**src/rtl/piano_sequencer.sv**
```systemverilog
// Timed playback engine: queues {command, duration} events and issues each command
// onto the piano bus, holding for duration tempo ticks; stop flushes and silences all tracks.
module piano_sequencer #(
  parameter int FIFO_AW  = 4,
  parameter int TICK_DIV = 100000
) (
  input  logic               iFpgaClock,
  input  logic               iFpgaReset,
  input  logic               iPushValid,
  input  logic [15:0]        iPushEvent,
  output logic               oPushReady,
  input  logic               iStop,
  input  logic               iPause,
  output logic [7:0]         oPianoCommand,
  output logic               oBusy,
  output logic [FIFO_AW:0]   oFifoCount
);

  localparam int DEPTH = 1 << FIFO_AW;
  localparam int TW    = $clog2(TICK_DIV);
  localparam logic [FIFO_AW:0] FULL_COUNT = (FIFO_AW + 1)'(DEPTH);
  localparam logic [TW-1:0]    TICK_MAX   = TW'(TICK_DIV - 1);

  typedef enum logic [1:0] {
    IDLE,
    WAIT,
    SILENCE
  } seqState;

  seqState            state, stateNext;
  logic [TW-1:0]      tickCount, tickNext;
  logic [7:0]         remaining, remainingNext;
  logic [1:0]         silIdx, silIdxNext;
  logic [7:0]         pianoCmd, pianoCmdNext;
  logic [FIFO_AW-1:0] wrPtr, wrPtrNext, rdPtr, rdPtrNext;
  logic [FIFO_AW:0]   count, countNext;
  logic               pushEn, popEn;
  logic [15:0]        headEvent;
  logic [15:0]        fifoMem [DEPTH];

  assign headEvent     = fifoMem[rdPtr];
  assign oPushReady    = (count != FULL_COUNT);
  assign oFifoCount    = count;
  assign oBusy         = (state != IDLE) || (count != '0);
  assign oPianoCommand = pianoCmd;

  // Event storage has no reset; validity is tracked by the pointers and count.
  always_ff @(posedge iFpgaClock) begin
    if (pushEn) begin
      fifoMem[wrPtr] <= iPushEvent;
    end
  end

  always_ff @(posedge iFpgaClock or posedge iFpgaReset) begin
    if (iFpgaReset) begin
      state     <= IDLE;
      tickCount <= '0;
      remaining <= '0;
      silIdx    <= '0;
      pianoCmd  <= 8'h00;
      wrPtr     <= '0;
      rdPtr     <= '0;
      count     <= '0;
    end else begin
      state     <= stateNext;
      tickCount <= tickNext;
      remaining <= remainingNext;
      silIdx    <= silIdxNext;
      pianoCmd  <= pianoCmdNext;
      wrPtr     <= wrPtrNext;
      rdPtr     <= rdPtrNext;
      count     <= countNext;
    end
  end

  // Stop overrides everything, including a same-cycle push and any pending pop.
  always_comb begin
    stateNext     = state;
    tickNext      = tickCount;
    remainingNext = remaining;
    silIdxNext    = silIdx;
    pianoCmdNext  = pianoCmd;
    wrPtrNext     = wrPtr;
    rdPtrNext     = rdPtr;
    countNext     = count;
    pushEn        = 1'b0;
    popEn         = 1'b0;

    if (iStop) begin
      stateNext     = SILENCE;
      silIdxNext    = '0;
      tickNext      = '0;
      remainingNext = '0;
      wrPtrNext     = '0;
      rdPtrNext     = '0;
      countNext     = '0;
    end else begin
      pushEn = iPushValid && (count != FULL_COUNT);

      case (state)
        IDLE: begin
          if ((count != '0) && !iPause) begin
            popEn        = 1'b1;
            pianoCmdNext = headEvent[15:8];
            if (headEvent[7:0] != 8'd0) begin
              stateNext     = WAIT;
              remainingNext = headEvent[7:0];
              tickNext      = '0;
            end
          end
        end
        WAIT: begin
          if (!iPause) begin
            if (tickCount == TICK_MAX) begin
              tickNext      = '0;
              remainingNext = remaining - 8'd1;
              if (remaining == 8'd1) begin
                stateNext = IDLE;
              end
            end else begin
              tickNext = tickCount + 1'b1;
            end
          end
        end
        SILENCE: begin
          pianoCmdNext = {silIdx, 6'b000000};
          if (silIdx == 2'd3) begin
            stateNext = IDLE;
          end else begin
            silIdxNext = silIdx + 2'd1;
          end
        end
        default: stateNext = IDLE;
      endcase

      if (pushEn) begin
        wrPtrNext = wrPtr + 1'b1;
      end
      if (popEn) begin
        rdPtrNext = rdPtr + 1'b1;
      end
      case ({pushEn, popEn})
        2'b10:   countNext = count + 1'b1;
        2'b01:   countNext = count - 1'b1;
        default: countNext = count;
      endcase
    end
  end

endmodule

```
**config.mk**
```make
export PLATFORM = ihp-sg13g2
export DESIGN_NAME = piano_sequencer
export DESIGN_NICKNAME = d
export VERILOG_FILES = /design/src/rtl/piano_sequencer.sv
export SDC_FILE = /design/constraint.sdc
export NUM_CORES = 1
export LEC_CHECK = 0
export ABC_AREA = 1
export BUFFER_PORTS_ARGS = -buffer_cell sg13g2_buf_2
export CAP_MARGIN = 25
export CORE_MARGIN = 17
export CORE_UTILIZATION = 45
export CTS_BUF_LIST = sg13g2_buf_8 sg13g2_buf_16
export DETAILED_ROUTE_END_ITERATION = 16
export GPL_TIMING_DRIVEN = 0
export SLEW_MARGIN = 5
export SYNTH_ARGS = -nofsm -noshare
export SYNTH_HDL_FRONTEND = slang
export SYNTH_SLANG_ARGS = --single-unit
```
**constraint.sdc**
```tcl
create_clock -name iFpgaClock -period 1.6 [get_ports iFpgaClock]
set_input_delay 0.16 -clock iFpgaClock [delete_from_list [all_inputs] [get_ports iFpgaClock]]
set_output_delay 0.16 -clock iFpgaClock [all_outputs]
set_load 0.01 [all_outputs]
```
==> reports/summary.json, run 1 <==
{
  "run_status": "complete, but fails checks",
  "violations_in_the_final_reports": "negative setup slack",
  "clock-root-buffer": "sg13g2_buf_8",
  "taps": 0,
  "die_width_um": 281,
  "post_route_cells_drive_above_1_share_pct": 16.8,
  "global_route_wire_length_before_repair_mm": 109,
  "place.detailed.hpwl_mm": 57.3,
  "wl_final_mm": 76.4,
  "critical-path-slowest-cell": "sg13g2_nor3_2",
  "fanout_violations": 0,
  "vias_per_cell": 6.11,
  "n_antenna_cell": 0,
  "p_leak_nw": 1720,
  "endpoint": "tickCount[13]",
  "cts_tree": "built",
  "cap_violations": 0,
  "clock_pin_transition_on_the_worst_setup_and_hold_timing_paths_ps": 30,
  "grt_setup_unrepaired": "true",
  "dpl.cell_count": 2222,
  "crit_type": "reg2reg",
  "clock_skew_ps": 10.1,
  "post_synth_num_cell_types": 32,
  "route.antenna.remaining_nets": 0,
  "routedWlPerCell_um": 32.1,
  "drt_first_iter_violations": 1090,
  "tightest_slew_ps": 397,
  "core_area_mm2": 0.0597,
  "finalCritPeriodShare_pct": 114,
  "finalNetCount": 2403,
  "floorplan.die.height_um": 281,
  "dr_wl_metal3_mm": 33.8,
  "routedLengthmetal2_mm": 36.6,
  "antenna_found_initial": 0,
  "cp.buffers_inverters": 9,
  "cts_num_sinks": 306,
  "track_usage_pct": 12.3,
  "crit_path_cell_trace": "buf_8 -> buf_16 -> buf_16 -> buf_16 -> buf_16 -> o21ai_1 -> o21ai_1 -> nor3_2 -> nor2_2 -> nand3_1 -> nor2_2 -> nor2b_2 -> buf_16 -> inv_16 -> buf_16 -> buf_16 -> o21ai_1",
  "layoutNonFillerInstCount": 2382,
  "insertion_delay_ps": 310,
  "path_depth": 17,
  "dp_worst_setup_slack_ps": -1700,
  "initial_core_utilization_pct": 46.0,
  "max-slew-margin-rel_pct": 84.2,
  "worst_setup_path_end_kind": "flop",
  "cts_max_level": 3,
  "layout_setup_ws_ps": -230,
  "syn_area_mm2": 0.0275,
  "routed-via-count": 14600,
  "fillerInstances": 3112,
  "postSynthRegisterBits": 306,
  "top_level_ports": 36,
  "drc_errors": 0,
  "cp_top_family": "buffers and inverters",
  "placement.io_buffers": 35,
  "clock_path_buffers": 3,
  "cp.required_ps": 1780,
  "timing.final.hold_violations": 0,
  "final-setup-viol-count": 31,
  "synthToLayoutAreaGrowth_pct": 31.4,
  "r2r.worst_path.cells": 17,
  "routed-wl-metal4_mm": 5.57,
  "worstSetupStartpoint": "rdPtr[2]",
  "maximum_number_of_pins_on_one_net_before_global_route_repair": 9,
  "worst_path_most_repeated_cell": "sg13g2_buf_16",
  "r2r_start": "rdPtr[2]",
  "cp_data_arrival_time_ps": 2010,
  "tritoncts.num_buffers": 48,
  "max-vdd-ir-drop_mv": 17.3,
  "worstPathMaxFanout": 8,
  "first_pass_iters": 5,
  "max_freq_mhz": 546,
  "critical-path-max-stage-delay_ps": 190,
  "worst_r2r_endpoint": "tickCount[13]",
  "synth_area_per_cell_um2": 15.2,
  "place_congestion": 0.469,
  "ys_seq_area_share_pct": 54.6,
  "power_density_mw_per_mm2": 612,
  "floorplan.die_area_mm2": 0.0790,
  "min-delay-path-class": "in2reg",
  "globalRouteOverflowTotal": 0,
  "ff2ff_setup_slack_ps": -230,
  "finalMaxSlewViolations": 0,
  "period_needed_ps": 1830,
  "synth_warnings": 1,
  "core.rowCount": 64,
  "syn_inst": 1805,
  "first_global_vias": 13900,
  "start_kind": "flop"
}
## worst register-to-register path, stage delays in order (launching register included)
cell and delay [ps]:
sg13g2_dfrbpq_2 180, sg13g2_buf_8 90, sg13g2_buf_16 80, sg13g2_buf_16 80, sg13g2_buf_16 80, sg13g2_buf_16 70, sg13g2_o21ai_1 100, sg13g2_o21ai_1 90
sg13g2_nor3_2 190, sg13g2_nor2_2 120, sg13g2_nand3_1 70, sg13g2_nor2_2 50, sg13g2_nor2b_2 120, sg13g2_buf_16 120, sg13g2_inv_16 30, sg13g2_buf_16 70
sg13g2_buf_16 70, sg13g2_o21ai_1 90
## kinds of logic (layout without fill, tap and decap cells)
group | after synthesis | in the layout | share of synthesized area, %
XOR/XNOR | 4 | 4 | 0.211
other | 1 | 256 | 0.0264
AND/OR/NAND/NOR | 780 | 780 | 22.5
AO/OA/AOI/OAI | 464 | 464 | 15.6
flip-flops | 306 | 306 | 54.6
buffers and inverters | 250 | 572 | 7.06
## cell usage after synthesis
master / number / share of area, %
sg13g2_nor3_2: 3 / 0.18
sg13g2_nor4_1: 2 / 0.079
sg13g2_nand2b_1: 43 / 1.4
sg13g2_buf_2: 48 / 1.6
sg13g2_o21ai_1: 341 / 11
sg13g2_nor2_2: 7 / 0.28
sg13g2_xnor2_1: 1 / 0.053
sg13g2_nand4_1: 4 / 0.16
sg13g2_and3_1: 2 / 0.093
sg13g2_inv_2: 6 / 0.16
sg13g2_nor2b_2: 1 / 0.046
sg13g2_inv_4: 1 / 0.040
sg13g2_nand2_2: 18 / 0.71
sg13g2_inv_1: 119 / 2.4
sg13g2_a21oi_1: 100 / 3.3
sg13g2_buf_1: 56 / 1.5
sg13g2_nand3b_1: 2 / 0.093
sg13g2_inv_8: 1 / 0.066
sg13g2_tiehi: 1 / 0.026
sg13g2_buf_8: 11 / 0.94
sg13g2_and2_1: 7 / 0.23
sg13g2_xor2_1: 3 / 0.16
sg13g2_a22oi_1: 8 / 0.32
sg13g2_buf_4: 8 / 0.42
sg13g2_a221oi_1: 4 / 0.21
sg13g2_nor2_1: 70 / 1.9
sg13g2_nor3_1: 16 / 0.53
sg13g2_dfrbpq_1: 306 / 55
sg13g2_nor2b_1: 12 / 0.40
sg13g2_nand2_1: 476 / 13
sg13g2_nand3_1: 117 / 3.9
sg13g2_a21o_1: 11 / 0.51
## cell type report
| type | instances | area, µm² | area share [%] |
|---|---|---|---|
| tie | 256 | 1860 | 5.15 |
| clock buffer | 50 | 2070 | 5.74 |
| buffer | 118 | 1790 | 4.95 |
| inverter | 127 | 787 | 2.18 |
| sequential | 306 | 15000 | 41.6 |
| multi-input combinational | 1248 | 10800 | 30.0 |
| timing repair buffer | 277 | 3760 | 10.4 |
## metal layers
layer	track usage (%)	part of all wire, %
Metal2	29.5	48
Metal3	19.7	44
Metal4	0.870	7.3
Metal5	0.120	0.47
## how the worst min path moves through the flow
stage	end	start	cells after the start
floorplan	fifoMem[14][11]	iPushEvent[11]	2
global placement	fifoMem[7][5]	fifoMem[7][5]	2
detailed placement	fifoMem[6][5]	fifoMem[6][5]	2
CTS	fifoMem[14][12]	iPushEvent[12]	3
global route	fifoMem[14][12]	iPushEvent[12]	3
finish	fifoMem[14][12]	iPushEvent[12]	3
## sequential cells by signal, summed over array words and instances, names as in the netlist
name	flops
wrPtr	4
silIdx	2
tickCount	17
fifoMem	256
oPianoCommand	8
state	2
remaining	8
oFifoCount	5
rdPtr	4
## per-stage QoR
stage	hold WS (ps)	TNS [ps]	total power (W)	instance area, µm²	util [%]
6_report	21.2	-5430	0.0221	36100	60.5
5_1_grt	21.7	-8650	0.0227	36100	60.5
4_1_cts	5.94	-6480	0.0218	35200	58.9
3_5_place_dp	279	-99490	0.0151	30600	51.2
3_3_place_gp	276	-22230	0.0149	29600	49.6
2_1_floorplan	259	0	0.0140	29300	-
## placed cells by master (no fill, tap or decap), types with 3 or more instances in the layout
cell type	netlist	final
sg13g2_nand2_1	476	432
sg13g2_o21ai_1	341	341
sg13g2_dfrbpq_1	306	301
sg13g2_tiehi	1	256
sg13g2_buf_1	56	159
sg13g2_buf_2	48	125
sg13g2_nand3_1	117	117
sg13g2_inv_1	119	116
sg13g2_a21oi_1	100	90
sg13g2_buf_16	0	80
sg13g2_nor2_1	70	62
sg13g2_nand2_2	18	62
sg13g2_buf_8	11	57
sg13g2_nand2b_1	43	42
sg13g2_buf_4	8	21
sg13g2_nor2_2	7	15
sg13g2_a21o_1	11	11
sg13g2_a21oi_2	0	10
sg13g2_nor3_1	16	10
sg13g2_nor3_2	3	9
sg13g2_nor2b_1	12	9
sg13g2_a22oi_1	8	8
sg13g2_and2_1	7	7
sg13g2_inv_2	6	5
sg13g2_dfrbpq_2	0	5
sg13g2_nand4_1	4	4
sg13g2_nor2b_2	1	4
sg13g2_a221oi_1	4	4
sg13g2_inv_4	1	3
sg13g2_xor2_1	3	3
sg13g2_dlygate4sd3_1	0	3
## power by group
part,switching (W),internal [W]
Clock,0.00230,0.00412
Sequential,0.000464,0.0119
Combinational,0.00194,0.00135
## what timing repair did
| action | CTS | global route |
|---|---|---|
| pin swaps | 63 | 57 |
| hold endpoints to repair | 3 | 0 |
| hold buffers | 3 | 0 |
| endpoints found under the setup margin | 275 | 265 |
| cloned | 0 | 0 |
| resized for setup | 276 | 111 |
| setup buffers | 65 | 54 |
No activity file was read; power rests on OpenSTA's default activity.
==> inputs of run 2 (changes only) <==
Settings changed: CORE_UTILIZATION 45 to 46.
==> reports/summary.json, run 2 (synthesis results as in run 1) <==
{
  "run_status": "complete, but fails checks",
  "violations_in_the_final_reports": "negative setup slack",
  "globalRouteOverflowTotal": {"value": 0, "change": "unchanged"},
  "layoutNonFillerInstCount": {"value": 2372, "change": "-0.42%"},
  "cp_data_arrival_time": {"value": 2070, "unit": "ps", "change": "+60 ps"},
  "fin_total_pwr": {"value": 0.0221, "unit": "W", "change": "-0.11%"},
  "tns": {"value": -6560, "unit": "ps", "change": "-1130 ps"},
  "final_cell_mix": "sg13g2_nand2_1 (436), sg13g2_o21ai_1 (341), sg13g2_dfrbpq_1 (302)",
  "largest_reg_flops": {"value": 256, "change": "unchanged"},
  "mostFrequentLayoutCell": "sg13g2_nand2_1",
  "cts_tree": "built",
  "cp.required": {"value": 1790, "unit": "ps", "change": "about the same"},
  "placement.io_buffers": {"value": 35, "change": "unchanged"},
  "worst_setup_path_end_kind": "flop",
  "fanout_violations": {"value": 0, "change": "unchanged"},
  "max-vdd-ir-drop": {"value": 15.9, "unit": "mV", "change": "-8.2%"},
  "timing.final.hold_violations": {"value": 0, "change": "unchanged"},
  "cts_num_sinks": {"value": 306, "change": "unchanged"},
  "place_congestion": {"value": 0.470, "change": "+0.19%"},
  "cts_max_level": {"value": 3, "change": "unchanged"},
  "finalNetCount": {"value": 2393, "change": "-0.42%"},
  "first_pass_iters": {"value": 5, "change": "unchanged"},
  "min-delay-path-class": "in2reg",
  "track_usage": {"value": 12.7, "unit": "%", "change": "+0.46 points"},
  "start_kind": "flop",
  "wl_final": {"value": 77.5, "unit": "mm", "change": "+1.5%"},
  "routed-via-count": {"value": 14600, "change": "+0.16%"},
  "route.antenna.remaining_nets": {"value": 0, "change": "unchanged"},
  "whs": {"value": 26.3, "unit": "ps", "change": "+5.03 ps"},
  "antenna_found_initial": {"value": 0, "change": "unchanged"},
  "finalMaxSlewViolations": {"value": 0, "change": "unchanged"},
  "largest_register": "fifoMem",
  "post_route_cells_drive_above_1_share": {"value": 16.7, "unit": "%", "change": "-0.056 points"},
  "core.rowCount": {"value": 64, "change": "unchanged"},
  "crit_type": "reg2reg",
  "place.detailed.hpwl": {"value": 57.3, "unit": "mm", "change": "about the same"},
  "worstPathMaxFanout": {"value": 8, "change": "unchanged"},
  "clock_skew": {"value": 12.4, "unit": "ps", "change": "+2.29 ps"},
  "n_antenna_cell": {"value": 0, "change": "unchanged"},
  "maximum_number_of_pins_on_one_net_before_global_route_repair": {"value": 9, "change": "unchanged"},
  "die_width": {"value": 278, "unit": "µm", "change": "-0.96%"},
  "grt_setup_unrepaired": "true",
  "taps": {"value": 0, "change": "unchanged"},
  "clock_pin_transition_on_the_worst_setup_and_hold_timing_paths": {"value": 30, "unit": "ps", "change": "about the same"},
  "layout_setup_ws": {"value": -282, "unit": "ps", "change": "-51.6 ps"},
  "final_core_util": {"value": 61.6, "unit": "%", "change": "+1.1 points"},
  "final-setup-viol-count": {"value": 47, "change": "+52%"},
  "tightest_slew": {"value": 417, "unit": "ps", "change": "+20.3 ps"},
  "max_freq": {"value": 531, "unit": "MHz", "change": "-2.7%"},
  "period_needed": {"value": 1880, "unit": "ps", "change": "+51.6 ps"},
  "floorplan.die.height": {"value": 278, "unit": "µm", "change": "-0.96%"},
  "finalCritPeriodShare": {"value": 118, "unit": "%", "change": "+3.2 points"},
  "dpl.cell_count": {"value": 2221, "change": "-0.045%"},
  "clock-root-buffer": "sg13g2_buf_8",
  "max-slew-margin-rel": {"value": 83.4, "unit": "%", "change": "-0.81 points"},
  "power_density": {"value": 607, "unit": "mW/mm²", "change": "-0.81%"},
  "routedWlPerCell": {"value": 32.7, "unit": "µm", "change": "+2.0%"},
  "first_global_vias": {"value": 14000, "change": "+0.81%"},
  "initial_core_utilization": {"value": 46.6, "unit": "%", "change": "+0.54 points"},
  "synthToLayoutAreaGrowth_pct": 32.3,
  "tritoncts.num_buffers": {"value": 48, "change": "unchanged"},
  "global_route_wire_length_before_repair": {"value": 110, "unit": "mm", "change": "+0.36%"},
  "vias_per_cell": {"value": 6.14, "change": "+0.58%"},
  "clock_path_buffers": {"value": 3, "change": "unchanged"},
  "cap_violations": {"value": 0, "change": "unchanged"},
  "largestRegisters": "fifoMem x256, tickCount x17",
  "p_leak": {"value": 1680, "unit": "nW", "change": "-2.6%"},
  "top_level_ports": {"value": 36, "change": "unchanged"},
  "drt_first_iter_violations": {"value": 1082, "change": "-0.73%"},
  "insertion_delay": {"value": 320, "unit": "ps", "change": "about the same"},
  "floorplan.die_area": {"value": 0.0775, "unit": "mm²", "change": "-1.9%"},
  "drc_errors": {"value": 0, "change": "unchanged"},
  "core_area": {"value": 0.0590, "unit": "mm²", "change": "-1.2%"}
}
-- run 2: changes by cell type in the layout (fill, tap and decap cells not counted), moves of 4 or more --
cell	before	now
sg13g2_buf_1	159	154
sg13g2_a21oi_1	90	83
sg13g2_buf_4	21	65
sg13g2_buf_8	57	61
sg13g2_nand2_1	432	436
sg13g2_a21oi_2	10	17
sg13g2_nand2_2	62	58
sg13g2_buf_2	125	73
-- run 2: cell type report --
class                   count  area [µm²]
flip-flops and latches    306       15000
clock buffers              50        2070
repair buffers            264        3760
inverters                 127         793
plain buffers             121        2020
fillers                  3001       22600
multi-input cells        1248       10800
tie cells                 256        1860
-- run 2: power by group --
part | total, W | switching [W] | internal (W)
combinational | 0.00324 | 0.00193 | 0.00131
clock | 0.00644 | 0.00231 | 0.00412
sequential | 0.0124 | 0.000475 | 0.0119
-- run 2: what timing repair did --
| action | in CTS | in global routing |
|---|---|---|
| pin swaps | 50 | 50 |
| endpoints found under the setup margin | 268 | 265 |
| hold buffers | 0 | 1 |
| resized for setup | 266 | 173 |
| setup buffers | 79 | 53 |
| endpoints found under the hold margin | 0 | 1 |
-- run 2: through the flow --
stage,setup WS [ps],instance area (µm²)
floorplan,209,29300
global placement,-442,29600
detailed placement,-1450,30500
CTS,-206,34800
global route,-374,36300
finish,-282,36300
-- run 2: path summary, 6_finish.rpt --
check	startpoint	to	slack, ps	depth (start not counted)
max in group asynchronous	iFpgaReset	tickCount[4]	750	5
hold reg to reg	fifoMem[1][3]	fifoMem[1][3]	290	2
setup / recovery	rdPtr[1]	remaining[6]	-280	19
setup reg to reg	rdPtr[1]	remaining[6]	-280	19
min in group asynchronous	iFpgaReset	silIdx[1]	260	3
hold / removal	iPushEvent[11]	fifoMem[14][11]	30	3
-- run 2: per-layer routing --
layer   wire [µm]  share of wire (%)  global-route usage (%)
Metal5        267               0.34                       0
Metal4       5760                7.4                    1.30
Metal3      34300                 44                    20.7
Metal2      37200                 48                    29.9
-- run 2: critical path, cell delays in order, from the launching register on --
cell             delay [ps]
sg13g2_dfrbpq_1         190
sg13g2_buf_8             90
sg13g2_buf_16            70
sg13g2_nor2_2            30
sg13g2_buf_8             80
sg13g2_buf_8             80
sg13g2_buf_16            80
sg13g2_nand3_1           40
sg13g2_nand3_1          140
sg13g2_o21ai_1          140
sg13g2_buf_2            140
sg13g2_nor2_2            50
sg13g2_nand2_2           30
sg13g2_nor2_2            40
sg13g2_nor2b_2          110
sg13g2_buf_16           120
sg13g2_buf_1             90
sg13g2_buf_8             80
sg13g2_nand3_1           90
sg13g2_nand2_2           60
==> inputs of run 3 (changes only) <==
Settings changed: BUFFER_PORTS_ARGS -buffer_cell sg13g2_buf_2 to unset, CTS_BUF_LIST sg13g2_buf_8 sg13g2_buf_16 to sg13g2_buf_4 sg13g2_buf_8, DONT_BUFFER_PORTS set to 1, SETUP_SLACK_MARGIN set to 0.15.
==> reports/summary.json, run 3 (synthesis results as in run 1) <==
{
  "run_status": "complete, but fails checks",
  "violations_in_the_final_reports": "negative setup slack",
  "p_leak": {"value": 1570, "unit": "nW", "change": "-6.5%"},
  "synthToLayoutAreaGrowth_pct": 45.0,
  "ff2ff_setup_slack": {"value": -440, "unit": "ps", "change": "-160 ps"},
  "globalRouteOverflowTotal": {"value": 0, "change": "unchanged"},
  "finalCritPeriodShare": {"value": 128, "unit": "%", "change": "+10 points"},
  "worstSetupStartpoint": "rdPtr[2]",
  "max-slew-margin-rel": {"value": 81.7, "unit": "%", "change": "-1.6 points"},
  "clock_skew": {"value": 18.0, "unit": "ps", "change": "+5.67 ps"},
  "tightest_slew": {"value": 458, "unit": "ps", "change": "+41.3 ps"},
  "clock-root-buffer": "sg13g2_buf_8",
  "cts_num_sinks": {"value": 306, "change": "unchanged"},
  "cts_tree": "built",
  "floorplan.die.height": {"value": 278, "unit": "µm", "change": "unchanged"},
  "start_kind": "flop",
  "core_area": {"value": 0.0590, "unit": "mm²", "change": "unchanged"},
  "routed-via-count": {"value": 15900, "change": "+9.3%"},
  "cts_max_level": {"value": 3, "change": "unchanged"},
  "min_from": "iPushEvent[13]",
  "whs": {"value": 87.8, "unit": "ps", "change": "+61.6 ps"},
  "final_cell_mix": "sg13g2_o21ai_1 (341), sg13g2_nand2_1 (305), sg13g2_dfrbpq_1 (300)",
  "cap_violations": {"value": 0, "change": "unchanged"},
  "vias_per_cell": {"value": 6.50, "change": "+5.9%"},
  "global_route_wire_length_before_repair": {"value": 112, "unit": "mm", "change": "+2.3%"},
  "power_density": {"value": 516, "unit": "mW/mm²", "change": "-15%"},
  "place_congestion": {"value": 0.466, "change": "-0.85%"},
  "clock_path_buffers": {"value": 3, "change": "unchanged"},
  "floorplan.die_area": {"value": 0.0775, "unit": "mm²", "change": "unchanged"},
  "maximum_number_of_pins_on_one_net_before_global_route_repair": {"value": 9, "change": "unchanged"},
  "insertion_delay": {"value": 300, "unit": "ps", "change": "-20 ps"},
  "antenna_found_initial": {"value": 0, "change": "unchanged"},
  "die_width": {"value": 278, "unit": "µm", "change": "unchanged"},
  "timing.final.hold_violations": {"value": 0, "change": "unchanged"},
  "drc_errors": {"value": 0, "change": "unchanged"},
  "worst_setup_path_end_kind": "flop",
  "first_global_vias": {"value": 14300, "change": "+2.0%"},
  "largest_register": "fifoMem",
  "fanout_violations": {"value": 0, "change": "unchanged"},
  "finalNetCount": {"value": 2471, "change": "+3.3%"},
  "cp_data_arrival_time": {"value": 2200, "unit": "ps", "change": "+130 ps"},
  "post_route_cells_drive_above_1_share": {"value": 24.5, "unit": "%", "change": "+7.8 points"},
  "initial_core_utilization": {"value": 46.6, "unit": "%", "change": "unchanged"},
  "fin_total_pwr": {"value": 0.0205, "unit": "W", "change": "-7.0%"},
  "route.antenna.remaining_nets": {"value": 0, "change": "unchanged"},
  "track_usage": {"value": 13.0, "unit": "%", "change": "+0.30 points"},
  "placement.io_buffers": {"value": 0, "change": "-100%"},
  "worstPathMaxFanout": {"value": 7, "change": "-1"},
  "top_level_ports": {"value": 36, "change": "unchanged"},
  "mostFrequentLayoutCell": "sg13g2_o21ai_1",
  "routedWlPerCell": {"value": 35.8, "unit": "µm", "change": "+9.4%"},
  "place.detailed.hpwl": {"value": 57.4, "unit": "mm", "change": "+0.12%"},
  "n_antenna_cell": {"value": 0, "change": "unchanged"},
  "max-vdd-ir-drop": {"value": 25.4, "unit": "mV", "change": "+60%"},
  "period_needed": {"value": 2040, "unit": "ps", "change": "+161 ps"},
  "largest_reg_flops": {"value": 256, "change": "unchanged"},
  "wl_final": {"value": 87.6, "unit": "mm", "change": "+13%"},
  "crit_type": "reg2reg",
  "finalMaxSlewViolations": {"value": 0, "change": "unchanged"},
  "dpl.cell_count": {"value": 2186, "change": "-1.6%"},
  "layoutNonFillerInstCount": {"value": 2450, "change": "+3.3%"},
  "drt_first_iter_violations": {"value": 1398, "change": "+29%"},
  "tritoncts.num_buffers": {"value": 48, "change": "unchanged"},
  "layout_setup_ws": {"value": -442, "unit": "ps", "change": "-161 ps"},
  "first_pass_iters": {"value": 5, "change": "unchanged"},
  "grt_setup_unrepaired": "true",
  "max_freq": {"value": 490, "unit": "MHz", "change": "-7.9%"},
  "r2r_start": "rdPtr[2]",
  "largestRegisters": "fifoMem x256, tickCount x17",
  "final-setup-viol-count": {"value": 85, "change": "+81%"},
  "min-delay-path-class": "in2reg",
  "taps": {"value": 0, "change": "unchanged"},
  "core.rowCount": {"value": 64, "change": "unchanged"},
  "tns": {"value": -11320, "unit": "ps", "change": "-4760 ps"},
  "dp_worst_setup_slack": {"value": -1710, "unit": "ps", "change": "-263 ps"},
  "clock_pin_transition_on_the_worst_setup_and_hold_timing_paths": {"value": 40, "unit": "ps", "change": "about the same"},
  "cp.required": {"value": 1760, "unit": "ps", "change": "-30 ps"}
}
-- run 3: report_power, final --
| group | total [W] | internal, W | switching (W) |
|---|---|---|---|
| combinational | 0.00371 | 0.00163 | 0.00208 |
| clock | 0.00434 | 0.00227 | 0.00206 |
| sequential | 0.0125 | 0.0119 | 0.000580 |
-- run 3: path summary, 6_finish.rpt --
path                                   to  depth (start not counted)
min reg2reg                 fifoMem[2][3]                          2
max                              state[0]                         23
max reg2reg                      state[0]                         23
min                        fifoMem[4][13]                          2
min in group asynchronous        state[0]                          3
max in group asynchronous   oFifoCount[3]                          4
-- run 3: what timing repair did --
item / in CTS / in global routing
hold buffers: 9 / 0
hold endpoints to repair: 9 / 0
resized for setup: 496 / 326
setup buffers: 118 / 87
pin swaps: 72 / 44
setup endpoints to repair: 298 / 285
-- run 3: cell type report --
type,count,area [µm²]
tie cells,256,1860
clock inverters,1,18.1
multi-input cells,1248,11400
inverters,127,786
flip-flops and latches,306,15000
repair buffers,340,6950
plain buffers,123,2680
fillers,2609,19200
clock buffers,49,1160
-- run 3: per-stage QoR --
stage	utilization (%)	cell area [µm²]
finish	67.5	39800
global placement	49.7	29300
detailed placement	51.2	30200
global route	67.5	39800
floorplan	-	29300
CTS	61.7	36400
-- run 3: per-layer routing --
metal	track usage [%]	up-vias	routed length, µm
Metal1	-	7217	-
Metal3	21.1	1096	36400
Metal2	30.6	7574	41100
Metal5	0	-	410
Metal4	1.50	50	9650
-- run 3: worst max-delay path, stage by stage, from the launching register on --
cell	delay [ps]
sg13g2_dfrbpq_2	190
sg13g2_buf_8	90
sg13g2_inv_8	40
sg13g2_buf_16	70
sg13g2_buf_16	70
sg13g2_buf_4	90
sg13g2_buf_4	90
sg13g2_nand2_1	40
sg13g2_nand3_1	130
sg13g2_and2_1	130
sg13g2_nand3_1	80
sg13g2_nand2_2	100
sg13g2_nor2_2	80
sg13g2_nand2_2	70
sg13g2_nor2_2	100
sg13g2_buf_1	90
sg13g2_buf_1	70
sg13g2_buf_1	60
sg13g2_buf_1	60
sg13g2_buf_1	70
sg13g2_inv_2	30
sg13g2_nand2_2	40
sg13g2_nand2_2	50
sg13g2_o21ai_1	50
